<file path="src/rtl/amiga_vpa_sequencer_if.sv">
// Bus bundle between the CPU bus core and the VPA sequencer.
// AMIGA_VPA_AUTOVEC_EN adds the function-code input and the autovector flag.
interface amiga_vpa_sequencer_if;
  logic       as_n_i;
  logic       vpa_n_i;
  logic       e_o;
  logic       vma_n_o;
  logic       cyc_end_o;
  logic       busy_o;
`ifdef AMIGA_VPA_AUTOVEC_EN
  logic [2:0] fc_i;
  logic       autovec_o;

  modport slave (
    input  as_n_i, vpa_n_i, fc_i,
    output e_o, vma_n_o, cyc_end_o, busy_o, autovec_o
  );
  modport master (
    output as_n_i, vpa_n_i, fc_i,
    input  e_o, vma_n_o, cyc_end_o, busy_o, autovec_o
  );
`else
  modport slave (
    input  as_n_i, vpa_n_i,
    output e_o, vma_n_o, cyc_end_o, busy_o
  );
  modport master (
    output as_n_i, vpa_n_i,
    input  e_o, vma_n_o, cyc_end_o, busy_o
  );
`endif
endinterface

</file>
<file path="src/rtl/amiga_vpa_sequencer.sv">
// 6800-style synchronous peripheral cycle sequencer: free-running E clock, _VMA strobe, CYC_END pulse.
// Optional feature macro: AMIGA_VPA_AUTOVEC_EN (FC capture, autovector IACK cycles).
module amiga_vpa_sequencer #(
  parameter int unsigned E_LOW  = 6,
  parameter int unsigned E_HIGH = 4,
  parameter int unsigned CNT_W  = 4
) (
  input  logic                 clk_i,
  input  logic                 rst_i,
  amiga_vpa_sequencer_if.slave bus
);

  localparam logic [CNT_W-1:0] CNT_MAX  = CNT_W'(E_LOW + E_HIGH - 1);
  localparam logic [CNT_W-1:0] SYNC_CNT = CNT_W'(E_LOW - 2);
  localparam logic [CNT_W-1:0] E_LOW_C  = CNT_W'(E_LOW);

  typedef enum logic [1:0] {
    IDLE = 2'd0,
    SYNC = 2'd1,
    VMA  = 2'd2,
    DONE = 2'd3
  } state_e;

  state_e           state_q, state_d;
  logic [CNT_W-1:0] cnt_q, cnt_d;
  logic             e_q, e_d;
  logic             vma_n_q, vma_n_d;
  logic             cyc_end_q, cyc_end_d;
  logic             busy_q, busy_d;
  logic             abort_q, abort_d;
  logic             iack_q, iack_d;
`ifdef AMIGA_VPA_AUTOVEC_EN
  logic             autovec_q, autovec_d;
`endif

  // Phase counter free-runs; E is derived from the next count so both move on the same edge.
  always_comb begin
    cnt_d = cnt_q + {{(CNT_W-1){1'b0}}, 1'b1};
    if (cnt_q == CNT_MAX) begin
      cnt_d = {CNT_W{1'b0}};
    end else begin
      cnt_d = cnt_q + {{(CNT_W-1){1'b0}}, 1'b1};
    end
    e_d = (cnt_d >= E_LOW_C);
  end

  // Next-state and registered-output decode for the bus cycle FSM.
  always_comb begin
    state_d   = state_q;
    vma_n_d   = 1'b1;
    cyc_end_d = 1'b0;
    abort_d   = abort_q;
    iack_d    = iack_q;
`ifdef AMIGA_VPA_AUTOVEC_EN
    autovec_d = 1'b0;
`endif
    case (state_q)
      IDLE: begin
        if (!bus.as_n_i && !bus.vpa_n_i) begin
          state_d = SYNC;
          abort_d = 1'b0;
`ifdef AMIGA_VPA_AUTOVEC_EN
          iack_d  = (bus.fc_i == 3'b111);
`else
          iack_d  = 1'b0;
`endif
        end else begin
          state_d = IDLE;
        end
      end
      SYNC: begin
        if (bus.as_n_i) begin
          state_d = IDLE;
        end else if (cnt_q == SYNC_CNT) begin
          state_d = VMA;
          vma_n_d = iack_q;
        end else begin
          state_d = SYNC;
        end
      end
      VMA: begin
        // The peripheral cycle always runs to E fall; an early _AS release only drops CYC_END.
        if (cnt_q == CNT_MAX) begin
          if (abort_q || bus.as_n_i) begin
            state_d = IDLE;
          end else begin
            state_d   = DONE;
            cyc_end_d = 1'b1;
`ifdef AMIGA_VPA_AUTOVEC_EN
            autovec_d = iack_q;
`endif
          end
        end else begin
          vma_n_d = iack_q;
          abort_d = abort_q | bus.as_n_i;
        end
      end
      DONE: begin
        if (bus.as_n_i) begin
          state_d = IDLE;
        end else begin
          state_d = DONE;
        end
      end
      default: begin
        state_d = IDLE;
      end
    endcase
    busy_d = (state_d != IDLE);
  end

  // State and output registers with synchronous reset.
  always_ff @(posedge clk_i) begin
    if (rst_i) begin
      state_q   <= IDLE;
      cnt_q     <= {CNT_W{1'b0}};
      e_q       <= 1'b0;
      vma_n_q   <= 1'b1;
      cyc_end_q <= 1'b0;
      busy_q    <= 1'b0;
      abort_q   <= 1'b0;
      iack_q    <= 1'b0;
`ifdef AMIGA_VPA_AUTOVEC_EN
      autovec_q <= 1'b0;
`endif
    end else begin
      state_q   <= state_d;
      cnt_q     <= cnt_d;
      e_q       <= e_d;
      vma_n_q   <= vma_n_d;
      cyc_end_q <= cyc_end_d;
      busy_q    <= busy_d;
      abort_q   <= abort_d;
      iack_q    <= iack_d;
`ifdef AMIGA_VPA_AUTOVEC_EN
      autovec_q <= autovec_d;
`endif
    end
  end

  assign bus.e_o       = e_q;
  assign bus.vma_n_o   = vma_n_q;
  assign bus.cyc_end_o = cyc_end_q;
  assign bus.busy_o    = busy_q;
`ifdef AMIGA_VPA_AUTOVEC_EN
  assign bus.autovec_o = autovec_q;
`endif

endmodule

</file>
<file path="src/flat_wrapper.sv">
// flat-port wrapper written by rule: the top's interface ports become plain ports
module amiga_vpa_sequencer_flat 
#(
  parameter int unsigned E_LOW  = 6,
  parameter int unsigned E_HIGH = 4,
  parameter int unsigned CNT_W  = 4
)
  (clk_i, rst_i, bus_as_n_i, bus_vpa_n_i, bus_e_o, bus_vma_n_o, bus_cyc_end_o, bus_busy_o);
  amiga_vpa_sequencer_if bus_i ();
  input  logic clk_i;
  input  logic rst_i;
  input wire logic [$bits(bus_i.as_n_i)-1:0] bus_as_n_i;
  input wire logic [$bits(bus_i.vpa_n_i)-1:0] bus_vpa_n_i;
  output wire logic [$bits(bus_i.e_o)-1:0] bus_e_o;
  output wire logic [$bits(bus_i.vma_n_o)-1:0] bus_vma_n_o;
  output wire logic [$bits(bus_i.cyc_end_o)-1:0] bus_cyc_end_o;
  output wire logic [$bits(bus_i.busy_o)-1:0] bus_busy_o;
  assign bus_i.as_n_i = bus_as_n_i;
  assign bus_i.vpa_n_i = bus_vpa_n_i;
  assign bus_e_o = bus_i.e_o;
  assign bus_vma_n_o = bus_i.vma_n_o;
  assign bus_cyc_end_o = bus_i.cyc_end_o;
  assign bus_busy_o = bus_i.busy_o;
  amiga_vpa_sequencer #(.E_LOW(E_LOW), .E_HIGH(E_HIGH), .CNT_W(CNT_W)) u_core (.clk_i(clk_i), .rst_i(rst_i), .bus(bus_i));
endmodule
</file>
<file path="config.mk">
export PLATFORM = asap7
export DESIGN_NAME = amiga_vpa_sequencer_flat
export DESIGN_NICKNAME = d
export VERILOG_FILES = /design/src/rtl/amiga_vpa_sequencer_if.sv /design/src/rtl/amiga_vpa_sequencer.sv /design/src/flat_wrapper.sv
export SDC_FILE = /design/constraint.sdc
export NUM_CORES = 1
export LEC_CHECK = 0
export ABC_CLOCK_PERIOD_IN_PS = 740
export BUFFER_PORTS_ARGS = -buffer_cell BUFx2_ASAP7_75t_R
export CAP_MARGIN = 20
export CORE_UTILIZATION = 40
export CORNER = WC
export CTS_BUF_LIST = BUFx2_ASAP7_75t_R
export CTS_CLUSTER_DIAMETER = 8
export DETAILED_ROUTE_END_ITERATION = 7
export PLACE_DENSITY = 0.67
export SLEW_MARGIN = 20
export SYNTH_ARGS = -nofsm -noshare
export SYNTH_HDL_FRONTEND = slang
export SYNTH_SLANG_ARGS = --single-unit
export TNS_END_PERCENT = 100
</file>
<file path="constraint.sdc">
# times in ps, capacitances in fF
create_clock -name clk_i -period 740 [get_ports clk_i]
set_input_delay 37 -clock clk_i [delete_from_list [all_inputs] [get_ports clk_i]]
set_output_delay 37 -clock clk_i [all_outputs]
set_load 2 [all_outputs]
</file>
==> out/qor.txt, run 1 <==
====================================================================================
Run status ............................................................    completed
Die Footprint .........................................................   42.2 sq um
Die Span Y ............................................................      6.49 um
Insertion delay to the later sink of the worst-skew pair ..............        59 ps
Synth area leaders .................................................... DFFHQNx1_ASAP7_75t_R 40%, AO21x1_ASAP7_75t_R 7.6%, INVx1_ASAP7_75t_R 7.6%
Final std cells w/o fill ..............................................          111
Max-slew violation total from the final report ........................            0
Via density ...........................................................         5.30
M4 wire len ...........................................................        10 um
Via count of the first global-routing pass ............................          576
Total nets after synthesis ............................................           72
DRC errors left .......................................................            0
Crit-path max FO ......................................................            7
Pwr dens .............................................................. 2910 mW/mm^2
Number of max-capacitance violations reported .........................            0
P&R area growth vs syn ................................................        21.5%
Sequential element share of the synthesized area ......................        39.7%
Buffer count from post-CTS setup fixing ...............................            0
Maximum frequency from static timing analysis .........................     2340 MHz
CTS Buffer Depth ......................................................            2
Master cell of the clock root buffer .................................. BUFx2_ASAP7_75t_R
Global routing usage summed across all routing layers .................        4.28%
Reg-to-reg setup timing slack .........................................       313 ps
Most numerous cell types in the synthesized netlist ................... 14 x INVx1_ASAP7_75t_R, 11 x DFFHQNx1_ASAP7_75t_R, 7 x AO21x1_ASAP7_75t_R
Worst Tran Pin Value ..................................................      99.1 ps
Number of DRC markers after the initial detailed-route iteration ......            4
Number of clock sinks seen by CTS .....................................           11
Worst setup skew after layout .........................................      4.03 ps
First-pass detailed-route iteration total .............................            2
Core Rows .............................................................           16
Vias ..................................................................          588
Distinct cells, synth .................................................           22
Share of flip-flops with an asynchronous set or reset after synthesis .           0%
Arrival time reported for the critical path endpoint ..................       466 ps
FILL cells ............................................................          101
Synth warnings ........................................................            1
Final worst slack .....................................................       313 ps
Final estimated routing congestion in global placement ................        0.497
Average cell area after synthesis .....................................  0.119 sq um
H-tree lvl count ......................................................            1
WL M2 .................................................................        53 um
Multi-input gate area in the final layout .............................   4.05 sq um
Post-DR wirelength/cell ...............................................      1.12 um
Minimum clock period after layout .....................................       427 ps
Fraction of final layout cells sized beyond drive strength 1 ..........        32.9%
Primary flip-flop cell chosen by synthesis mapping .................... DFFHQNx1_ASAP7_75t_R
Setup Total Neg Slack .................................................         0 ps
Count of antenna diodes in the layout .................................            0
Core footprint ........................................................   19.1 sq um
Crit path capture type ................................................         flop
Detailed-placement wirelength estimate ................................      94.8 um
Final hold viol count .................................................            0
Setup repair after global routing missed its margin ...................        false
Resize count post-CTS .................................................            0
Clk slew on worst S/H paths ...........................................        33 ps
Final Routed Wirelength ...............................................       124 um
Setup-violating endpoint count in the final report ....................            0
Post-synth design cell area ...........................................   8.08 sq um
Maximum ir drop on the vdd rail .......................................      1000 uV
Static leakage ........................................................       112 nW
Number of nets in the finished design .................................           84
Cts bufs inserted .....................................................            3
Worst hold path type .................................................. input port to flop
Combined flip-flop and latch cell area ................................   3.21 sq um
Port Buffer Count .....................................................            7
Flop and latch count out of synthesis .................................           11
Cells after DPL .......................................................          106
Classification of the worst setup path ................................ flop to flop
Most instantiated library cell after synthesis ........................ INVx1_ASAP7_75t_R
M3 wire length ........................................................        55 um
Area share of the leading cell type in the synthesized netlist ........        39.7%
Worst setup SP type ...................................................         flop
Synthesized netlist cell count ........................................           68
Pre-CTS setup slack ...................................................       315 ps
Required time reported for the critical path endpoint .................       779 ps
Part of the cycle the worst path needs ................................        57.7%
Relative max-transition margin ........................................        69.0%
Die X .................................................................      6.49 um
Post-CTS Hold Fix Bufs ................................................            1
Leftover overflow at the end of global routing ........................            0
Starting Density ......................................................        42.2%
Number of top-level pins ..............................................            8
Number of nets still failing antenna checks after routing .............            0
Wire length of the first global-routing pass ..........................       226 um
Largest net degree at the start of global routing .....................            9
Clock tree from TritonCTS .............................................        built
Leading area contributor after synthesis .............................. DFFHQNx1_ASAP7_75t_R
====================================================================================
where the power goes:
group	internal [W]	leakage [nW]	switching, W	total [W]
logic	0.00000221	77.8	0.00000186	0.00000415
clock network	0.00000425	3.77	0.00000454	0.00000879
registers	0.0000147	30.0	0.000000886	0.0000156
layout make-up:
class / count / area share, %
Inverter: 16 / 7.58
Clock buffer: 4 / 2.97
Multi-Input combinational cell: 40 / 41.3
Timing Repair Buffer: 8 / 5.94
Tap cell: 32 / 9.51
Sequential cell: 11 / 32.7
worst max-delay path, cell delays in order, from the launching register on:
cell and delay [ps]:
DFFHQNx1_ASAP7_75t_R 119, INVx3_ASAP7_75t_R 29, OR4x1_ASAP7_75t_R 83, OR5x1_ASAP7_75t_R 86, OA211x2_ASAP7_75t_R 69, OAI21x1_ASAP7_75t_R 21
worst paths after layout:
path / startpoint / to / cells after the start
worst min-delay path: rst_i / u_core.bus.cyc_end_o / 3
worst min register to register: u_core.abort_q / u_core.abort_q / 2
worst max register to register: u_core.cnt_q[1] / u_core.bus.busy_o / 5
worst max-delay path: u_core.cnt_q[1] / u_core.bus.busy_o / 5
metal layers:
metal | global-route usage [%] | part of all wire [%] | vias to the layer above
M7 | 0 | 0 | -
M6 | 0 | 0 | 0
M5 | 2.36 | 3.2 | 0
M4 | 2.10 | 8.1 | 7
M3 | 7.20 | 44 | 25
M2 | 9.65 | 43 | 306
M1 | - | - | 250
registers in the layout, summed over array words and instances (netlist names):
signal                cells
u_core.cnt_q              4
u_core.state_q            2
u_core.abort_q            1
u_core.bus.busy_o         1
u_core.bus.cyc_end_o      1
u_core.bus.e_o            1
u_core.bus.vma_n_o        1
layout by cell type (no fill, tap or decap), drive strengths merged:
master  count
OR5         1
AO21        7
OR4         1
AO22        1
AND2        5
AO221       1
AND3        3
AOI22       1
AND4        1
NAND2       1
OR3         3
NOR2        3
DFFHQN     11
INV        16
AO32        1
OR2         2
OA211       4
XOR2        1
BUF        12
OAI21       4
stage by stage:
stage	instance area [sq um]	hold WS, ps	total power, W	utilization [%]
floorplan	8.08	32.2	0.0000193	-
global placement	9.45	70.3	0.0000201	49.4
detailed placement	9.45	68.6	0.0000201	49.4
CTS	9.81	22.4	0.0000287	51.3
global route	9.81	21.9	0.0000295	51.3
finish	9.81	23.2	0.0000285	51.3
kinds of logic (layout without fill, tap and decap cells):
logic type      after synthesis  count (layout)  share of synthesized area, %
compound gates               19              19                          25.8
flops                        11              11                          39.7
buf+inv                      17              28                          10.1
xor+xnor                      1               1                          1.99
simple gates                 20              20                          22.4
(Power assumes the default switching activity.)
==> run 2, diff against run 1 <==
--- a/config.mk
+++ b/config.mk
@@ -5,7 +5,7 @@
 export SDC_FILE = /design/constraint.sdc
 export NUM_CORES = 1
 export LEC_CHECK = 0
-export ABC_CLOCK_PERIOD_IN_PS = 740
+export ABC_CLOCK_PERIOD_IN_PS = 430
 export BUFFER_PORTS_ARGS = -buffer_cell BUFx2_ASAP7_75t_R
 export CAP_MARGIN = 20
 export CORE_UTILIZATION = 40
==> constraint.sdc (replaced) <==
# times in ps, capacitances in fF
create_clock -name clk_i -period 430 [get_ports clk_i]
set_input_delay 21.5 -clock clk_i [delete_from_list [all_inputs] [get_ports clk_i]]
set_output_delay 21.5 -clock clk_i [all_outputs]
set_load 2 [all_outputs]
==> run 2 against run 1 <==
Worst setup slack worse by 280 ps. First-iteration DRC count up 50%. Combinational power up 95%. Core utilization up 1.1 points. Global-route usage up 0.052 points. Sequential power up 68%. Register-to-register slack worse by 280 ps. Design area up 2.2%. Critical path depth unchanged. Wire length up 5.6%.
==> out/qor.txt, run 2 (synthesis gave the netlist of run 1 again) <==
===============================================================================
Run status .......................................................    completed   unchanged
Final worst slack ................................................      32.6 ps   was 313 ps
Cell area reported after detailed placement ......................   9.67 sq um   was 9.45 sq um
Minimum clock period after layout ................................       397 ps   was 427 ps
Max-slew violation total from the final report ...................            0   unchanged
P&R area growth vs syn ...........................................        24.2%   was 21.5%
Part of the cycle the worst path needs ...........................        92.4%   was 57.7%
Clock tree from TritonCTS ........................................        built   unchanged
Worst setup SP type ..............................................         flop   unchanged
Max FFs per register .............................................            4   unchanged
Clk slew on worst S/H paths ......................................        31 ps   was 33 ps
Final hold viol count ............................................            0   unchanged
M4 wire len ......................................................        12 um   was 10 um
Number of nets still failing antenna checks after routing ........            0   unchanged
Via density ......................................................         5.50   was 5.30
Detailed-placement wirelength estimate ...........................       102 um   was 94.8 um
Pre-CTS setup slack ..............................................      37.0 ps   was 315 ps
Vias .............................................................          627   was 588
Number of clock sinks seen by CTS ................................           11   unchanged
Worst setup skew after layout ....................................      4.42 ps   was 4.03 ps
Top register by number of flip-flops ............................. u_core.cnt_q   unchanged
Starting Density .................................................        42.2%   unchanged
Top metal layer carrying routed signals ..........................           M5   unchanged
Leftover overflow at the end of global routing ...................            0   unchanged
Reg-to-reg setup timing slack ....................................        33 ps   was 313 ps
M3 wire length ...................................................        60 um   was 55 um
Required time reported for the critical path endpoint ............       470 ps   was 779 ps
Number of top-level pins .........................................            8   unchanged
DRC errors left ..................................................            0   unchanged
Maximum frequency from static timing analysis ....................     2520 MHz   was 2340 MHz
CTS Buffer Depth .................................................            2   unchanged
Insertion delay to the later sink of the worst-skew pair .........        60 ps   was 59 ps
Setup Total Neg Slack ............................................         0 ps   unchanged
Largest net degree at the start of global routing ................            8   was 9
Die X ............................................................      6.49 um   unchanged
Most common library cell in the layout ignoring fill and taps .... BUFx2_ASAP7_75t_R   was INVx1_ASAP7_75t_R
Reg2Reg Launch Point ............................................. u_core.cnt_q[2]   was u_core.cnt_q[1]
Final estimated routing congestion in global placement ...........        0.479   was 0.497
Depth of the worst register-to-register path .....................            5   unchanged
Number of nets in the finished design ............................           87   was 84
Pwr dens ......................................................... 4950 mW/mm^2   was 2910 mW/mm^2
Resize count post-CTS ............................................            0   unchanged
H-tree lvl count .................................................            1   unchanged
Core footprint ...................................................   19.1 sq um   unchanged
Final Routed Wirelength ..........................................       131 um   was 124 um
Crit path capture ................................................ u_core.bus.busy_o   unchanged
Post-layout instance area ........................................   10.0 sq um   was 9.81 sq um
Crit path capture type ...........................................         flop   unchanged
Setup repair after global routing missed its margin ..............        false   unchanged
Cts bufs inserted ................................................            3   unchanged
Arrival time reported for the critical path endpoint .............       438 ps   was 466 ps
Number of max-capacitance violations reported ....................            0   unchanged
Global routing usage summed across all routing layers ............        4.33%   was 4.28%
R2R Path End ..................................................... u_core.bus.busy_o   unchanged
Die Span Y .......................................................      6.49 um   unchanged
Worst hold path type ............................................. input port to flop   unchanged
Crit-path max FO .................................................            6   was 7
Maximum ir drop on the vdd rail ..................................      1340 uV   was 1000 uV
Post-DR wirelength/cell ..........................................      1.15 um   was 1.12 um
WL M2 ............................................................        52 um   was 53 um
Worst Tran Pin Value .............................................      88.6 ps   was 99.1 ps
Number of DRC markers after the initial detailed-route iteration .            6   was 4
Core Rows ........................................................           16   unchanged
Post-CTS Hold Fix Bufs ...........................................            1   unchanged
Final hold slack .................................................      7.85 ps   was 23.2 ps
Classification of the worst setup path ........................... flop to flop   unchanged
Setup-violating endpoint count in the final report ...............            0   unchanged
Die Footprint ....................................................   42.2 sq um   unchanged
Via count of the first global-routing pass .......................          558   was 576
Largest registers in the final layout ............................ u_core.cnt_q (4), u_core.state_q (2)   unchanged
Buffer count from post-CTS setup fixing ..........................            0   unchanged
Wire length of the first global-routing pass .....................       225 um   was 226 um
Relative max-transition margin ...................................        72.3%   was 69.0%
First-pass detailed-route iteration total ........................            2   unchanged
Launch point of the critical path ................................ u_core.cnt_q[2]   was u_core.cnt_q[1]
Port Buffer Count ................................................            7   unchanged
Master cell of the clock root buffer ............................. BUFx2_ASAP7_75t_R   unchanged
Fraction of final layout cells sized beyond drive strength 1 .....        35.4%   was 32.9%
Top library cells by usage in the layout, fill and taps aside .... 15 x BUFx2_ASAP7_75t_R, 14 x INVx1_ASAP7_75t_R, 11 x DFFHQNx1_ASAP7_75t_R   was 14 x INVx1_ASAP7_75t_R, 12 x BUFx2_ASAP7_75t_R, 11 x DFFHQNx1_ASAP7_75t_R
Static leakage ...................................................       115 nW   was 112 nW
Count of antenna diodes in the layout ............................            0   unchanged
===============================================================================
[run 2: layout make-up]
| class | instances | area (sq um) |
|---|---|---|
| Tap cell | 32 | 0.933 |
| Inverter | 16 | 0.744 |
| Timing Repair Buffer | 11 | 0.802 |
| Multi-Input combinational cell | 40 | 4.05 |
| Sequential cell | 11 | 3.21 |
| Fill cell | 115 | 9.10 |
| Clock buffer | 4 | 0.292 |
[run 2: metrics by stage]
stage                     util [%]  std cells  total power, W
after CTS                     52.4        114       0.0000497
after floorplan                  -         68       0.0000332
after global placement        50.5        109       0.0000349
final                         52.4        114       0.0000496
after global routing          52.4        114       0.0000515
after detailed placement      50.5        109       0.0000350
[run 2: worst min path at each step]
| stage | startpoint | end | slack (ps) | cells past startpoint |
|---|---|---|---|---|
| 2_1_floorplan | rst_i | u_core.bus.cyc_end_o | 17 | 1 |
| 3_3_place_gp | rst_i | u_core.bus.cyc_end_o | 56 | 2 |
| 3_5_place_dp | rst_i | u_core.bus.cyc_end_o | 54 | 2 |
| 4_1_cts | rst_i | u_core.bus.cyc_end_o | 8 | 3 |
| 5_1_grt | rst_i | u_core.bus.cyc_end_o | 5 | 3 |
| 6_report | rst_i | u_core.bus.cyc_end_o | 8 | 3 |
[run 2: report_power, final]
part           switching (W)  leakage [nW]  internal (W)   total (W)
clock network     0.00000804          3.77    0.00000732   0.0000154
logic             0.00000391          81.4    0.00000410  0.00000809
registers        0.000000934          30.0     0.0000252   0.0000262
[run 2: per-layer routing]
metal,up-vias,global-route usage (%)
M3,38,8.27
M5,0,2.87
M7,-,0
M2,326,8.47
M4,7,1.80
M1,256,-
M6,0,0
[run 2: critical path: stages, from the launching register on]
cell and delay, ps:
DFFHQNx1_ASAP7_75t_R 103, INVx2_ASAP7_75t_R 33, OR4x1_ASAP7_75t_R 68, OR5x1_ASAP7_75t_R 83, OA211x2_ASAP7_75t_R 69, OAI21x1_ASAP7_75t_R 21
